File: src/rtl/score_readout_if.sv
// Bus between the score readout block and its surroundings (game controls,
// register file read port, display).
//   master: drives start/next and the register file read data, observes results.
//   slave : the score_readout block itself.
//   start/next    : compute request (level) and display-advance pulse
//   registerData  : combinational read data for ReadAddress
//   ReadAddress   : register file read address
//   Busy/Valid/Empty, BestScore, AverageScore, DisplayValue, DisplayIndex : results
interface score_readout_if #(
  parameter int unsigned WIDTH      = 13,
  parameter int unsigned ADDR_WIDTH = 3
);
  logic                  start;
  logic                  next;
  logic [WIDTH-1:0]      registerData;
  logic [ADDR_WIDTH-1:0] ReadAddress;
  logic                  Busy;
  logic                  Valid;
  logic                  Empty;
  logic [WIDTH-1:0]      BestScore;
  logic [WIDTH-1:0]      AverageScore;
  logic [WIDTH-1:0]      DisplayValue;
  logic [ADDR_WIDTH-1:0] DisplayIndex;

  modport master (
    output start, next, registerData,
    input  ReadAddress, Busy, Valid, Empty, BestScore, AverageScore, DisplayValue,
           DisplayIndex
  );

  modport slave (
    input  start, next, registerData,
    output ReadAddress, Busy, Valid, Empty, BestScore, AverageScore, DisplayValue,
           DisplayIndex
  );
endinterface

File: src/rtl/score_readout.sv
// Score readout: reads the trial count (register 0) and the scores (registers
// 1..count) through a single read port, computes the minimum and the truncated
// average (restoring shift-subtract divider), then lets the player step through
// the individual scores.
// Ports:
//   Clock : system clock, rising edge
//   Reset : synchronous, active-high
//   bus   : score_readout_if.slave (start/next in, register file port, results out)
module score_readout #(
  parameter int unsigned WIDTH      = 13,
  parameter int unsigned ADDR_WIDTH = 3,
  parameter int unsigned MAX_SCORES = 4
) (
  input logic            Clock,
  input logic            Reset,
  score_readout_if.slave bus
);

  // Sum of up to MAX_SCORES words; two extra bits cover MAX_SCORES = 4.
  localparam int unsigned SumW = WIDTH + 2;
  // Shifted remainder is below 2*count, so one bit above the count width.
  localparam int unsigned RemW = ADDR_WIDTH + 1;
  localparam int unsigned DivCntW = $clog2(SumW);
  localparam logic [DivCntW-1:0]    DivLast    = DivCntW'(SumW - 1);
  localparam logic [WIDTH-1:0]      MaxScoresW = WIDTH'(MAX_SCORES);
  localparam logic [ADDR_WIDTH-1:0] MaxScoresA = ADDR_WIDTH'(MAX_SCORES);

  typedef enum logic [2:0] {
    StIdle,
    StReadCount,
    StAccum,
    StDivide,
    StShow
  } state_t;

  state_t                stateQ, stateD;
  logic [ADDR_WIDTH-1:0] countQ, countD;
  logic [ADDR_WIDTH-1:0] idxQ, idxD;
  logic [SumW-1:0]       sumQ, sumD;
  logic [WIDTH-1:0]      bestQ, bestD;       // running minimum during ACCUM
  logic [SumW-1:0]       quotQ, quotD;       // dividend shifts out, quotient shifts in
  logic [ADDR_WIDTH-1:0] remQ, remD;
  logic [DivCntW-1:0]    divCntQ, divCntD;
  logic [WIDTH-1:0]      bestScoreQ, bestScoreD;
  logic [WIDTH-1:0]      avgQ, avgD;
  logic [ADDR_WIDTH-1:0] dispIdxQ, dispIdxD;

  // Divider step: one dividend bit into the remainder, conditional subtract.
  logic [RemW-1:0]       remShift;
  logic                  remGe;
  logic [ADDR_WIDTH-1:0] remNext;
  logic [SumW-1:0]       quotNext;
  logic [ADDR_WIDTH-1:0] countClamped;

  always_comb begin
    remShift = {remQ, quotQ[SumW-1]};
    remGe    = remShift >= {1'b0, countQ};
    remNext  = remGe ? ADDR_WIDTH'(remShift - {1'b0, countQ}) : ADDR_WIDTH'(remShift);
    quotNext = {quotQ[SumW-2:0], remGe};
  end

  // Full-width compare so e.g. 8 is not mistaken for 0 by its low bits.
  always_comb begin
    countClamped = (bus.registerData > MaxScoresW) ? MaxScoresA
                                                   : bus.registerData[ADDR_WIDTH-1:0];
  end

  always_comb begin
    stateD     = stateQ;
    countD     = countQ;
    idxD       = idxQ;
    sumD       = sumQ;
    bestD      = bestQ;
    quotD      = quotQ;
    remD       = remQ;
    divCntD    = divCntQ;
    bestScoreD = bestScoreQ;
    avgD       = avgQ;
    dispIdxD   = dispIdxQ;

    bus.ReadAddress  = '0;
    bus.DisplayValue = '0;

    unique case (stateQ)
      StIdle: begin
        if (bus.start) stateD = StReadCount;
      end

      StReadCount: begin
        countD = countClamped;
        if (countClamped == '0) begin
          stateD     = StShow;
          bestScoreD = '0;
          avgD       = '0;
          dispIdxD   = '0;
        end else begin
          stateD = StAccum;
          idxD   = ADDR_WIDTH'(1);
          sumD   = '0;
          bestD  = '1;
        end
      end

      StAccum: begin
        bus.ReadAddress = idxQ;
        sumD = sumQ + SumW'(bus.registerData);
        if (bus.registerData < bestQ) bestD = bus.registerData;
        idxD = idxQ + ADDR_WIDTH'(1);
        if (idxQ == countQ) begin
          stateD  = StDivide;
          quotD   = sumQ + SumW'(bus.registerData);
          remD    = '0;
          divCntD = '0;
        end
      end

      StDivide: begin
        quotD   = quotNext;
        remD    = remNext;
        divCntD = divCntQ + DivCntW'(1);
        if (divCntQ == DivLast) begin
          stateD     = StShow;
          avgD       = quotNext[WIDTH-1:0];
          bestScoreD = bestQ;
          dispIdxD   = ADDR_WIDTH'(1);
        end
      end

      StShow: begin
        bus.ReadAddress  = dispIdxQ;
        bus.DisplayValue = bus.registerData;
        if (bus.start) begin
          stateD = StReadCount;
        end else if (bus.next && (countQ != '0)) begin
          dispIdxD = (dispIdxQ == countQ) ? ADDR_WIDTH'(1) : dispIdxQ + ADDR_WIDTH'(1);
        end
      end

      default: stateD = StIdle;
    endcase
  end

  always_comb begin
    bus.Busy         = (stateQ == StReadCount) || (stateQ == StAccum) || (stateQ == StDivide);
    bus.Valid        = (stateQ == StShow);
    bus.Empty        = (stateQ == StShow) && (countQ == '0);
    bus.BestScore    = bestScoreQ;
    bus.AverageScore = avgQ;
    bus.DisplayIndex = dispIdxQ;
  end

  always_ff @(posedge Clock) begin
    if (Reset) begin
      stateQ     <= StIdle;
      countQ     <= '0;
      idxQ       <= '0;
      sumQ       <= '0;
      bestQ      <= '0;
      quotQ      <= '0;
      remQ       <= '0;
      divCntQ    <= '0;
      bestScoreQ <= '0;
      avgQ       <= '0;
      dispIdxQ   <= '0;
    end else begin
      stateQ     <= stateD;
      countQ     <= countD;
      idxQ       <= idxD;
      sumQ       <= sumD;
      bestQ      <= bestD;
      quotQ      <= quotD;
      remQ       <= remD;
      divCntQ    <= divCntD;
      bestScoreQ <= bestScoreD;
      avgQ       <= avgD;
      dispIdxQ   <= dispIdxD;
    end
  end

endmodule

File: src/flat_wrapper.sv
// flat-port wrapper written by rule: the top's interface ports become plain ports
module score_readout_flat 
#(
  parameter int unsigned WIDTH      = 13,
  parameter int unsigned ADDR_WIDTH = 3,
  parameter int unsigned MAX_SCORES = 4
)
  (Clock, Reset, bus_start, bus_next, bus_registerData, bus_ReadAddress, bus_Busy, bus_Valid, bus_Empty, bus_BestScore, bus_AverageScore, bus_DisplayValue, bus_DisplayIndex);
  score_readout_if #(.WIDTH(WIDTH), .ADDR_WIDTH(ADDR_WIDTH)) bus_i ();
  input logic Clock;
  input logic Reset;
  input wire logic [$bits(bus_i.start)-1:0] bus_start;
  input wire logic [$bits(bus_i.next)-1:0] bus_next;
  input wire logic [$bits(bus_i.registerData)-1:0] bus_registerData;
  output wire logic [$bits(bus_i.ReadAddress)-1:0] bus_ReadAddress;
  output wire logic [$bits(bus_i.Busy)-1:0] bus_Busy;
  output wire logic [$bits(bus_i.Valid)-1:0] bus_Valid;
  output wire logic [$bits(bus_i.Empty)-1:0] bus_Empty;
  output wire logic [$bits(bus_i.BestScore)-1:0] bus_BestScore;
  output wire logic [$bits(bus_i.AverageScore)-1:0] bus_AverageScore;
  output wire logic [$bits(bus_i.DisplayValue)-1:0] bus_DisplayValue;
  output wire logic [$bits(bus_i.DisplayIndex)-1:0] bus_DisplayIndex;
  assign bus_i.start = bus_start;
  assign bus_i.next = bus_next;
  assign bus_i.registerData = bus_registerData;
  assign bus_ReadAddress = bus_i.ReadAddress;
  assign bus_Busy = bus_i.Busy;
  assign bus_Valid = bus_i.Valid;
  assign bus_Empty = bus_i.Empty;
  assign bus_BestScore = bus_i.BestScore;
  assign bus_AverageScore = bus_i.AverageScore;
  assign bus_DisplayValue = bus_i.DisplayValue;
  assign bus_DisplayIndex = bus_i.DisplayIndex;
  score_readout #(.WIDTH(WIDTH), .ADDR_WIDTH(ADDR_WIDTH), .MAX_SCORES(MAX_SCORES)) u_core (.Clock(Clock), .Reset(Reset), .bus(bus_i));
endmodule
File: config.mk
export PLATFORM = ihp-sg13g2
export DESIGN_NAME = score_readout_flat
export DESIGN_NICKNAME = d
export VERILOG_FILES = /design/src/rtl/score_readout_if.sv /design/src/rtl/score_readout.sv /design/src/flat_wrapper.sv
export SDC_FILE = /design/constraint.sdc
export NUM_CORES = 1
export LEC_CHECK = 0
export BUFFER_PORTS_ARGS = -buffer_cell sg13g2_buf_2
export CORE_MARGIN = 20
export CORE_UTILIZATION = 60
export CTS_BUF_LIST = sg13g2_buf_16
export DETAILED_ROUTE_END_ITERATION = 8
export GPL_TIMING_DRIVEN = 0
export PLACE_DENSITY = 0.88
export SLEW_MARGIN = 5
export SYNTH_ARGS = -nofsm -noshare
export SYNTH_HDL_FRONTEND = slang
export SYNTH_SLANG_ARGS = --single-unit
File: constraint.sdc
create_clock -name Clock -period 2.1 [get_ports Clock]
set_input_delay 0 -clock Clock [delete_from_list [all_inputs] [get_ports Clock]]
set_output_delay 0 -clock Clock [all_outputs]
set_load 0.005 [all_outputs]
# --- Word-level counts from Yosys, hierarchy flattened ---
# Index checks and enable logic that the tools add are counted.
totals:
  register_bits: 88
  latchBits: 0
  ram_bits: 0
  rom_bits: 0
  out_inout_bits: 48
  memories: 0
classes:
  add_sub_neg: 5
  mul: 0
  n_div: 0
  magnitude_cmp: 3
  n_eq_ne: 15
  shift: 0
  n_mux: 33
  n_bitwise: 0
  n_reduce_logical: 19
op_table:
  columns: ["op", "n"]
  rows:
  - ["$mux 13", 6]
  - ["$pmux 13 s2", 3]
  - ["$pmux 15 s2", 2]
  - ["$mux 3", 13]
  - ["$mux 15", 2]
  - ["$pmux 3 s2", 3]
  - ["$add 15x13->15", 1]
  - ["$gt 13x3->1 const B", 1]
  - ["$lt 13x13->1", 1]
  - ["$ne 2x1->1 const B", 6]
  - ["$pmux 3 s4", 1]
  - ["$logic_not 3->1", 3]
  - ["$pmux 3 s3", 1]
  - ["$reduce_and 3->1", 3]
  - ["$pmux 4 s2", 1]
  - ["$add 3x1->3 const B", 2]
  - ["$eq 3x2->1 const B", 2]
  - ["$eq 3x3->1", 2]
  - ["$reduce_bool 2->1", 3]
  - ["$reduce_bool 3->1", 2]
  - ["$reduce_and 5->1", 1]
  - ["$add 4x1->4 const B", 1]
  - ["$eq 4x4->1 const B", 1]
  - ["$ge 4x3->1", 1]
  - ["other kinds (9)", 13]

# --- Logic depth before layout (Yosys ltp) ---
# Gate-level depths: netlist (run 1).
depth:
  depth_word: 5
  ltp_mapped: 13
  mapped_depth_nobuf: 9

# --- Worst setup path before layout (run 1) ---
# Ideal clock, no wire load.
synth_timing:
  kind: "register to register"
  start: "reg u_core.sumQ[3]"
  end: "reg u_core.sumQ[14]"
  arrival_ns: 1.444
  required_ns: 1.974
  path_slack_ns: 0.530
  stages_incl_launch_ff: 12
  path_buffers: 2
  cell_sequence: "dfrbpq_1 buf_4 and2_1 a221oi_1 a221oi_1 buf_4 a221oi_1 nor3_2 a221oi_1 nor2_2 mux2_1 a21oi_2"
synth_via:
  elab_chain_len: 2
synth_rtl:
  columns: ["item", "line", "rtl"]
  rows:
  - ["from (decl)", "score_readout.sv:39", "logic [SumW-1:0] sumQ, sumD;"]
  - ["from (signal assigned)", "score_readout.sv:169", "sumQ <= sumD;"]
  - ["$add 15x13->15", "score_readout.sv:106", "sumD = sumQ + SumW'(bus.registerData);"]
  - ["$pmux 15 s2", "score_readout.sv:84", "unique case (stateQ)"]
# No other way between the ends.
# A chain may end at the register's enable or synchronous reset.

# --- Final worst setup path (run 1) ---
layout_timing:
  start: "reg u_core.stateQ[1]"
  end: "reg u_core.bestScoreQ[11] (netlist: u_core.bus.BestScore[11])"
layout_via:
  elab_chain_len: 3
  word_cells_on_any_way: 7
layout_rtl:
  columns: ["item", "line", "rtl"]
  rows:
  - ["from (decl)", "score_readout.sv:36", "state_t stateQ, stateD;"]
  - ["from (signal assigned)", "score_readout.sv:154", "stateQ <= StIdle;"]
  - ["from (signal assigned)", "score_readout.sv:166", "stateQ <= stateD;"]
  - ["$eq 3x1->1 / $eq 3x2->1 (equally long branches)", "score_readout.sv:84", null]
  - ["$ne 2x1->1 (no source line) / $reduce_bool 2->1 (equally long branches)", null, null]
  - ["$reduce_and 3->1 (no source line)", null, null]
  - ["to (signal assigned)", "score_readout.sv:174", "bestScoreQ <= bestScoreD;"]
  - ["to (decl)", "score_readout.sv:44", "logic [WIDTH-1:0] bestScoreQ, bestScoreD;"]
# Several ways; a longest one is shown, not always the timed one.

==> impl_metrics.yaml, run 1 <==
cts:
  clk_path_buf_depth: 2
  cts.sinks: 88
  cts_tree: "done"
  cts_root_buf: "buf_16"
  clk_latency_ps: 220
  clk_pin_slew_ps: 20
  cts.htree.levels: 4
  cts_buffers: 17
drt:
  post-route-drc-count: 0
  wl_metal4_um: 2207
  routed_via_density: 6.292
  wirelength_um: 24100
  vias: 5833
  firstDrtPassIters: 5
  first_iter_violations: 453
  wl_per_cell_um: 25.99
  wl_metal3_um: 9800
  drt-metal2-wl_um: 12010
  final_antenna_net_count: 0
  maxUsedRoutingLayer: "Metal5"
worst_setup_path:
  crit_required_ps: 2180
  crit_fanout: 8
  start_kind: "register"
  worstSetupPathType: "reg2reg"
  crit_start: "u_core.stateQ[1]"
  arrival_ps: 2020
  r2r-start: "u_core.stateQ[1]"
  end_kind: "register"
timing:
  timing.slew.headroom: 0.8800
  drv_slew: 0
  hold_violations: 0
  setup_viol: 0
  max_freq_ghz: 0.5160
  rsz0062_at_grt: "false"
  drv_fanout: 1
  worst_slew_pin_slew_ps: 300.9
  fin_worst_skew_ps: 10.83
  fin_crit_sh: 0.9228
  fin_ws_ps: 162.2
  finalSetupTns_ps: 0
  fin_crit_ps: 1938
run_status:
  violations: "max-fanout violations"
  outcome: "complete, but fails checks"
synthesis:
  synth_top_area_frac: 0.4298
  synth_area_mm2: 0.01003
  ys_types: 35
  yosys_warnings: 1
  ys_top_cells_by_area: "dfrbpq_1 43%, a21oi_1 6.9%, nand2_1 6.9%, o21ai_1 5.2%, nor2_1 4.1%"
  syn_area_per_cell_um2: 14.19
  ys_top_cells_by_count: "95 x nand2_1, 88 x dfrbpq_1, 76 x a21oi_1"
  yosysTopAreaCell: "dfrbpq_1"
  synth_ff_type: "dfrbpq_1"
  synth-seq-cells: 88
  synthCells: 707
  ys_seq_area_frac: 0.4298
  synth_most_common_cell: "nand2_1"
final_layout:
  antenna_cells: 0
  nNetsFinal: 938
  fillers: 684
  final_util: 0.7686
  drive_gt1_frac: 0.1090
  syn2layout_area_growth_pct: 23.40
floorplan:
  num_rows: 33
  ios: 65
  dieArea_mm2: 0.02866
  core_area_mm2: 0.01611
  tap_cells: 0
  die_y_um: 169.3
  start_util: 0.6228
  dieWidth_um: 169.3
power:
  p_clk_frac: 0.346
  netSwitchingPower_mw: 1.091
  internal_power_mw: 3.875
  ir_drop_mv: 6.296
  p_per_area_mw_per_mm2: 401.2
  power_mw: 4.966
  leakagePower_nw: 312.5
  switching_share: 0.2197
  combPwrFrac: 0.151
  pwr-share-seq: 0.503
place:
  place_ws_ps: -136.3
  detailed_place_hpwl_um: 18870
  gp_congestion: 0.5054
  port_buffers: 55
hold_path:
  holdCritStartpoint: "bus_start"
  hold_class: "in2reg"
global_routing:
  grt_pass1_vias: 5520
  grt_overflow_total: 0
  grt_max_degree: 17
  grt_use_total: 0.1143
  grt_pass1_wl_um: 37030
  antenna_found_initial: 0
job:
  maxCapViolations: 0
[cells in the final DEF, fill, tap and decap left out, drive strengths merged]
master / count
tiehi: 88
a22oi: 12
a21o: 4
a21oi: 77
nand2: 95
or3: 2
dlygate4sd3: 1
xor2: 10
nor2: 57
nand4: 19
nor2b: 9
nor3: 24
nand3b: 8
nand2b: 14
or2: 17
inv: 33
mux2: 7
or4: 1
xnor2: 26
and2: 24
a221oi: 14
dfrbpq: 88
o21ai: 58
nand3: 41
buf: 193
nor4: 5
[per-stage QoR]
| stage | cell area, um^2 | std cells | hold slack, ps |
|---|---|---|---|
| finish | 12380 | 927 | 23.68 |
| global placement | 11160 | 849 | 187.2 |
| CTS | 12360 | 925 | 5.391 |
| global route | 12380 | 927 | 21.34 |
| detailed placement | 11530 | 899 | 185.3 |
| floorplan | 10660 | 794 | 126.1 |
[final timing paths]
| kind | end | slack (ps) | cells after the start |
|---|---|---|---|
| setup reg to reg | u_core.bus.BestScore[11] | 160 | 14 |
| hold / removal | u_core.stateQ[2] | 20 | 4 |
| hold reg to reg | u_core.bus.AverageScore[4] | 290 | 2 |
| setup / recovery | u_core.bus.BestScore[11] | 160 | 14 |
[sequential cells by signal, summed over array words and instances (netlist names)]
register,cells
u_core.bestQ,13
u_core.bus.AverageScore,13
u_core.bus.BestScore,13
u_core.bus.DisplayIndex,3
u_core.countQ,3
u_core.divCntQ,4
u_core.idxQ,3
u_core.quotQ,15
u_core.remQ,3
u_core.stateQ,3
u_core.sumQ,15
[what timing repair did]
item,CTS,global route
endpoints found under the hold margin,1,0
hold buffers,1,0
setup endpoints to repair,0,16
gates resized for setup,0,3
setup buffers,0,2
[critical path, cell delays in order, from the launching register on]
cell,delay (ps)
dfrbpq_1,170
buf_1,90
buf_1,170
nor2_2,130
nand2_1,100
and2_1,110
buf_2,110
nand2b_2,90
nor2_1,110
buf_2,110
buf_1,160
buf_2,130
buf_2,130
nand3_1,110
a21oi_1,100
[power by group through the flow]
stage | clock, mW | combinational, mW | sequential (mW)
global placement | 0 | 0.643 | 2.51
global route | 1.79 | 0.813 | 2.51
CTS | 1.73 | 0.727 | 2.50
floorplan | 0 | 0.494 | 2.49
detailed placement | 0 | 0.711 | 2.51
finish | 1.72 | 0.750 | 2.50
[metal layers]
metal | GRT usage | up-vias
Metal1 | - | 2824
Metal2 | 0.3006 | 2623
Metal3 | 0.1635 | 378
Metal4 | 0.01124 | 8
Metal5 | 0 | -
[final cells by class]
| cell class | count | area, um^2 | share of cell area |
|---|---|---|---|
| inverters | 25 | 137.9 | 0.01114 |
| multi-input cells | 524 | 4971 | 0.4016 |
| repair buffers | 108 | 898.1 | 0.07255 |
| flip-flops and latches | 88 | 4311 | 0.3482 |
| clock inverters | 8 | 43.55 | 0.003518 |
| plain buffers | 69 | 607.8 | 0.04910 |
| clock buffers | 17 | 771.1 | 0.06229 |
| tie cells | 88 | 638.7 | 0.05159 |
[kinds of logic (layout without fill, tap and decap cells)]
logic type                Yosys count  in the layout  share of synthesized area
buffers and inverters              94            227                    0.07434
AOI/OAI and AO/OA                 165            165                     0.1609
other                               1             88                  0.0007235
xor gates and xnor gates           36             36                    0.05209
and+or+nand+nor                   316            316                     0.2695
muxes                               7              7                    0.01266
DFF                                88             88                     0.4298
Power figures use the tool's default switching activity.
==> inputs of run 2 (changes only) <==
ABC_CLOCK_PERIOD_IN_PS = 2100   (was not set)
CORE_MARGIN = not set   (was 20)
PLACE_DENSITY = 0.81   (was 0.88)
==> impl_metrics.yaml, run 2 (same netlist as run 1, synthesis figures left out) <==
run_status:
  outcome: "complete, but fails checks"
  violations: "max-fanout violations"
worst_setup_path:
  worstSetupPathType: "reg2reg"
  crit_required_ps: 2180
  start_kind: "register"
  arrival_ps: 2020
  crit_fanout: 8
  end_kind: "register"
power:
  switching_share: 0.2215
  p_clk_frac: 0.348
  p_per_area_mw_per_mm2: 401.9
  leakagePower_nw: 302.6
  netSwitchingPower_mw: 1.103
  combPwrFrac: 0.150
  ir_drop_mv: 10.25
  pwr-share-seq: 0.503
  power_mw: 4.979
  internal_power_mw: 3.876
cts:
  cts_tree: "done"
  clk_latency_ps: 220
  cts.sinks: 88
  cts_buffers: 17
  cts.htree.levels: 4
  cts_root_buf: "buf_16"
  clk_path_buf_depth: 2
  clk_pin_slew_ps: 30
floorplan:
  dieWidth_um: 164.3
  start_util: 0.6252
  ios: 65
  num_rows: 33
  tap_cells: 0
  die_y_um: 164.3
  dieArea_mm2: 0.02700
  core_area_mm2: 0.01605
timing:
  worst_slew_pin_slew_ps: 288.3
  fin_worst_skew_ps: 11.29
  fin_crit_ps: 1939
  rsz0062_at_grt: "false"
  timing.slew.headroom: 0.8850
  max_freq_ghz: 0.5159
  hold_violations: 0
  drv_fanout: 1
  drv_slew: 0
  fin_crit_sh: 0.9231
  setup_viol: 0
final_layout:
  fillers: 703
  multi_input_area_mm2: 0.004971
  final_util: 0.7722
  regArea_mm2: 0.004311
  nNetsFinal: 938
  syn2layout_area_growth_pct: 23.51
  reg.largest.list: "u_core.quotQ: 15 flops, u_core.sumQ: 15 flops"
  final_cell_mix: "97 x buf_1, 95 x nand2_1, 88 x dfrbpq_1, 88 x tiehi, 76 x a21oi_1"
  antenna_cells: 0
  final_common_cell: "buf_1"
  drive_gt1_frac: 0.1100
place:
  detailed_place_hpwl_um: 18580
  gp_congestion: 0.5013
  port_buffers: 55
drt:
  wl_per_cell_um: 25.64
  vias: 5786
  wl_metal3_um: 10270
  post-route-drc-count: 0
  wl_metal4_um: 2033
  drt-metal2-wl_um: 11410
  first_iter_violations: 476
  firstDrtPassIters: 5
  routed_via_density: 6.242
  final_antenna_net_count: 0
  wirelength_um: 23770
hold_path:
  hold_class: "in2reg"
global_routing:
  grt_pass1_wl_um: 37480
  grt_pass1_vias: 5569
  grt_overflow_total: 0
  grt_use_total: 0.1232
  antenna_found_initial: 0
  grt_max_degree: 17
job:
  maxCapViolations: 0
==> run 2: changes by cell type in the layout (fill, tap and decap cells not counted) <==
cell / delta
buf_2: +1
buf_1: -2
dlygate4sd3_1: +1
==> run 2: what timing repair did <==
action / 4_1_cts / 5_1_grt
hold endpoints to repair: 2 / 0
setup endpoints to repair: 0 / 13
resized for setup: 0 / 4
setup buffers: 0 / 1
hold buffers: 2 / 0
==> run 2: worst paths after layout <==
path	start	to	slack (ps)	depth (start not counted)
worst max-delay path	u_core.stateQ[1]	u_core.bus.BestScore[11]	160	14
worst min-delay path	Reset	u_core.sumQ[13]	30	4
worst max register to register	u_core.stateQ[1]	u_core.bus.BestScore[11]	160	14
worst min register to register	u_core.bus.AverageScore[3]	u_core.bus.AverageScore[3]	290	2
==> run 2: layout make-up <==
class                      count  share of cell area
clock inverter                 8            0.003514
tie                           88             0.05155
sequential                    88              0.3479
timing repair buffer         108             0.07336
buffer                        69             0.04906
clock buffer                  17             0.06223
multi-input combinational    524              0.4012
inverter                      25             0.01113
==> run 2: layer usage <==
layer / track usage / share of wire
Metal3: 0.1891 / 0.43
Metal2: 0.3102 / 0.48
Metal4: 0.006442 / 0.086
Metal5: 0.0004028 / 0.0022
==> run 2: stage by stage <==
| step | instance area, um^2 | TNS [ps] | instances | hold slack (ps) | setup WS (ps) |
|---|---|---|---|---|---|
| 6_report | 12390 | 0 | 927 | 33.29 | 161.5 |
| 5_1_grt | 12390 | 0 | 927 | 57.21 | 2.948 |
| 4_1_cts | 12370 | 0 | 926 | 26.49 | 53.88 |
| 3_5_place_dp | 11530 | -809.7 | 899 | 182.4 | -114.3 |
| 3_3_place_gp | 11160 | 0 | 849 | 188.1 | 316.4 |
| 2_1_floorplan | 10660 | 0 | 794 | 126.1 | 529.5 |
==> run 2: worst max-delay path, stage by stage (launching register included) <==
cell	delay, ps
dfrbpq_1	170
buf_1	80
buf_1	170
nor2_2	130
o21ai_1	70
and2_1	120
buf_2	110
nand2b_2	80
nor2_1	110
buf_2	110
buf_1	160
buf_2	130
buf_2	130
nand3_1	130
a21oi_1	110
==> run 2: power by group through the flow <==
stage / Sequential, mW / Clock, mW / Combinational [mW]
after floorplan: 2.49 / 0 / 0.494
after global placement: 2.51 / 0 / 0.647
after detailed placement: 2.52 / 0 / 0.713
after CTS: 2.50 / 1.74 / 0.725
after global routing: 2.51 / 1.81 / 0.819
final: 2.50 / 1.73 / 0.745
==> inputs of run 3 (changes only) <==
==> constraint.sdc (replaced) <==
create_clock -name Clock -period 2.1 [get_ports Clock]
set_input_delay 0.21 -clock Clock [delete_from_list [all_inputs] [get_ports Clock]]
set_output_delay 0.21 -clock Clock [all_outputs]
set_load 0.005 [all_outputs]
==> impl_metrics.yaml, run 3 (same netlist as run 1, synthesis figures left out) <==
cts:
  clk_path_buf_depth: 2
  cts_root_buf: "buf_16"
  cts_tree: "done"
  clk_pin_slew_ps: 20
  clk_latency_ps: 220
  cts.sinks: 88
  cts.htree.levels: 4
  cts_buffers: 17
run_status:
  violations: "max-fanout violations"
  outcome: "complete, but fails checks"
timing:
  hold_ws_ps: 169.1
  worst_slew_pin_slew_ps: 286.5
  hold_violations: 0
  drv_fanout: 1
  max_freq_ghz: 0.5163
  setup_viol: 0
  rsz0062_at_grt: "false"
  fin_crit_ps: 1937
  timing.slew.headroom: 0.8857
  drv_slew: 0
  finalSetupTns_ps: 0
  fin_worst_skew_ps: 11.93
  fin_crit_sh: 0.9222
worst_setup_path:
  end_kind: "register"
  rrSetupSlack_ps: 230
  start_kind: "input pin"
  crit_fanout: 8
  worstSetupPathType: "in2reg"
  crit_required_ps: 2180
  arrival_ps: 2020
place:
  gp_congestion: 0.5013
  port_buffers: 55
  detailed_place_hpwl_um: 18580
  place_area_mm2: 0.01153
drt:
  final_antenna_net_count: 0
  wirelength_um: 23750
  firstDrtPassIters: 5
  wl_per_cell_um: 25.68
  routed_via_density: 6.191
  post-route-drc-count: 0
  vias: 5727
  first_iter_violations: 488
floorplan:
  num_rows: 33
  dieArea_mm2: 0.02700
  start_util: 0.6252
  ios: 65
  die_y_um: 164.3
  core_area_mm2: 0.01605
  dieWidth_um: 164.3
  tap_cells: 0
power:
  leakagePower_nw: 302.5
  power_mw: 4.982
  ir_drop_mv: 10.26
  p_per_area_mw_per_mm2: 402.4
global_routing:
  use_metal4: 0.006442
  grt_pass1_vias: 5562
  grt_overflow_total: 0
  metal2_usage: 0.3101
  antenna_found_initial: 0
  metal3_usage: 0.1887
  top_usage_layer: "Metal2"
  grt_max_degree: 17
  grt_use_total: 0.1231
  grt_pass1_wl_um: 37430
final_layout:
  nNetsFinal: 936
  reg.largest.list: "u_core.quotQ: 15 flops, u_core.sumQ: 15 flops"
  syn2layout_area_growth_pct: 23.42
  drive_gt1_frac: 0.1157
  final_cell_mix: "95 x nand2_1, 94 x buf_1, 88 x dfrbpq_1, 88 x tiehi, 76 x a21oi_1"
  final_common_cell: "nand2_1"
  antenna_cells: 0
  final_cell_area_mm2: 0.01238
job:
  maxCapViolations: 0
hold_path:
  hold_class: "in2reg"
-- run 3: changes by cell type in the layout (fill, tap and decap cells not counted) --
cell | previous run | this run
nor2b_2 | 0 | 1
dlygate4sd3_1 | 2 | 0
nor2b_1 | 9 | 8
buf_4 | 4 | 6
nor2_1 | 55 | 54
buf_2 | 72 | 73
buf_1 | 97 | 94
nor2_2 | 2 | 3
-- run 3: area by class of cell --
| type | count | area, um^2 |
|---|---|---|
| buffer | 69 | 607.8 |
| clock buffer | 17 | 771.1 |
| clock inverter | 8 | 43.55 |
| fill | 707 | 3665 |
| inverter | 25 | 137.9 |
| multi-input combinational | 524 | 4979 |
| sequential | 88 | 4311 |
| tie | 88 | 638.7 |
| timing repair buffer | 106 | 892.7 |
-- run 3: worst paths after layout --
check / start / to / depth (start not counted)
max: bus_registerData[6] / u_core.bus.BestScore[11] / 17
min: bus_registerData[4] / u_core.bestQ[4] / 3
max reg2reg: u_core.stateQ[2] / u_core.bus.BestScore[11] / 13
min reg2reg: u_core.bus.AverageScore[3] / u_core.bus.AverageScore[3] / 2
-- run 3: repair_timing --
item / 4_1_cts / 5_1_grt
pin swaps: 1 / 0
setup buffers: 1 / 0
gates cloned: 0 / 0
hold buffers: 0 / 0
gates resized for setup: 3 / 8
endpoints found under the setup margin: 10 / 12
-- run 3: power breakdown --
| group | switching [mW] | internal (mW) |
|---|---|---|
| Combinational | 0.477 | 0.270 |
| Clock | 0.554 | 1.18 |
| Sequential | 0.0724 | 2.43 |
-- run 3: worst max-delay path, stage by stage --
cell      delay (ps)
buf_2             70
buf_2             90
buf_2            120
nor4_1           160
nand4_1          120
buf_2            120
nand2_1           70
and2_1           100
buf_2            110
nand2b_2          90
nor2_2            80
buf_2            100
buf_2            120
buf_2            110
buf_2            130
nand3_1          130
a21oi_1          100
-- run 3: metal layers --
metal	routed length (um)	vias up
Metal3	10250	363
Metal2	11380	2542
Metal4	2072	4
Metal1	-	2818
Metal5	46	-
-- run 3: through the flow --
step / utilization / std cells / setup slack (ps)
floorplan: - / 794 / 473.4
global placement: 0.6956 / 849 / 106.4
detailed placement: 0.7182 / 899 / -324.3
CTS: 0.7699 / 925 / 18.96
global route: 0.7716 / 925 / 13.20
finish: 0.7716 / 925 / 163.3
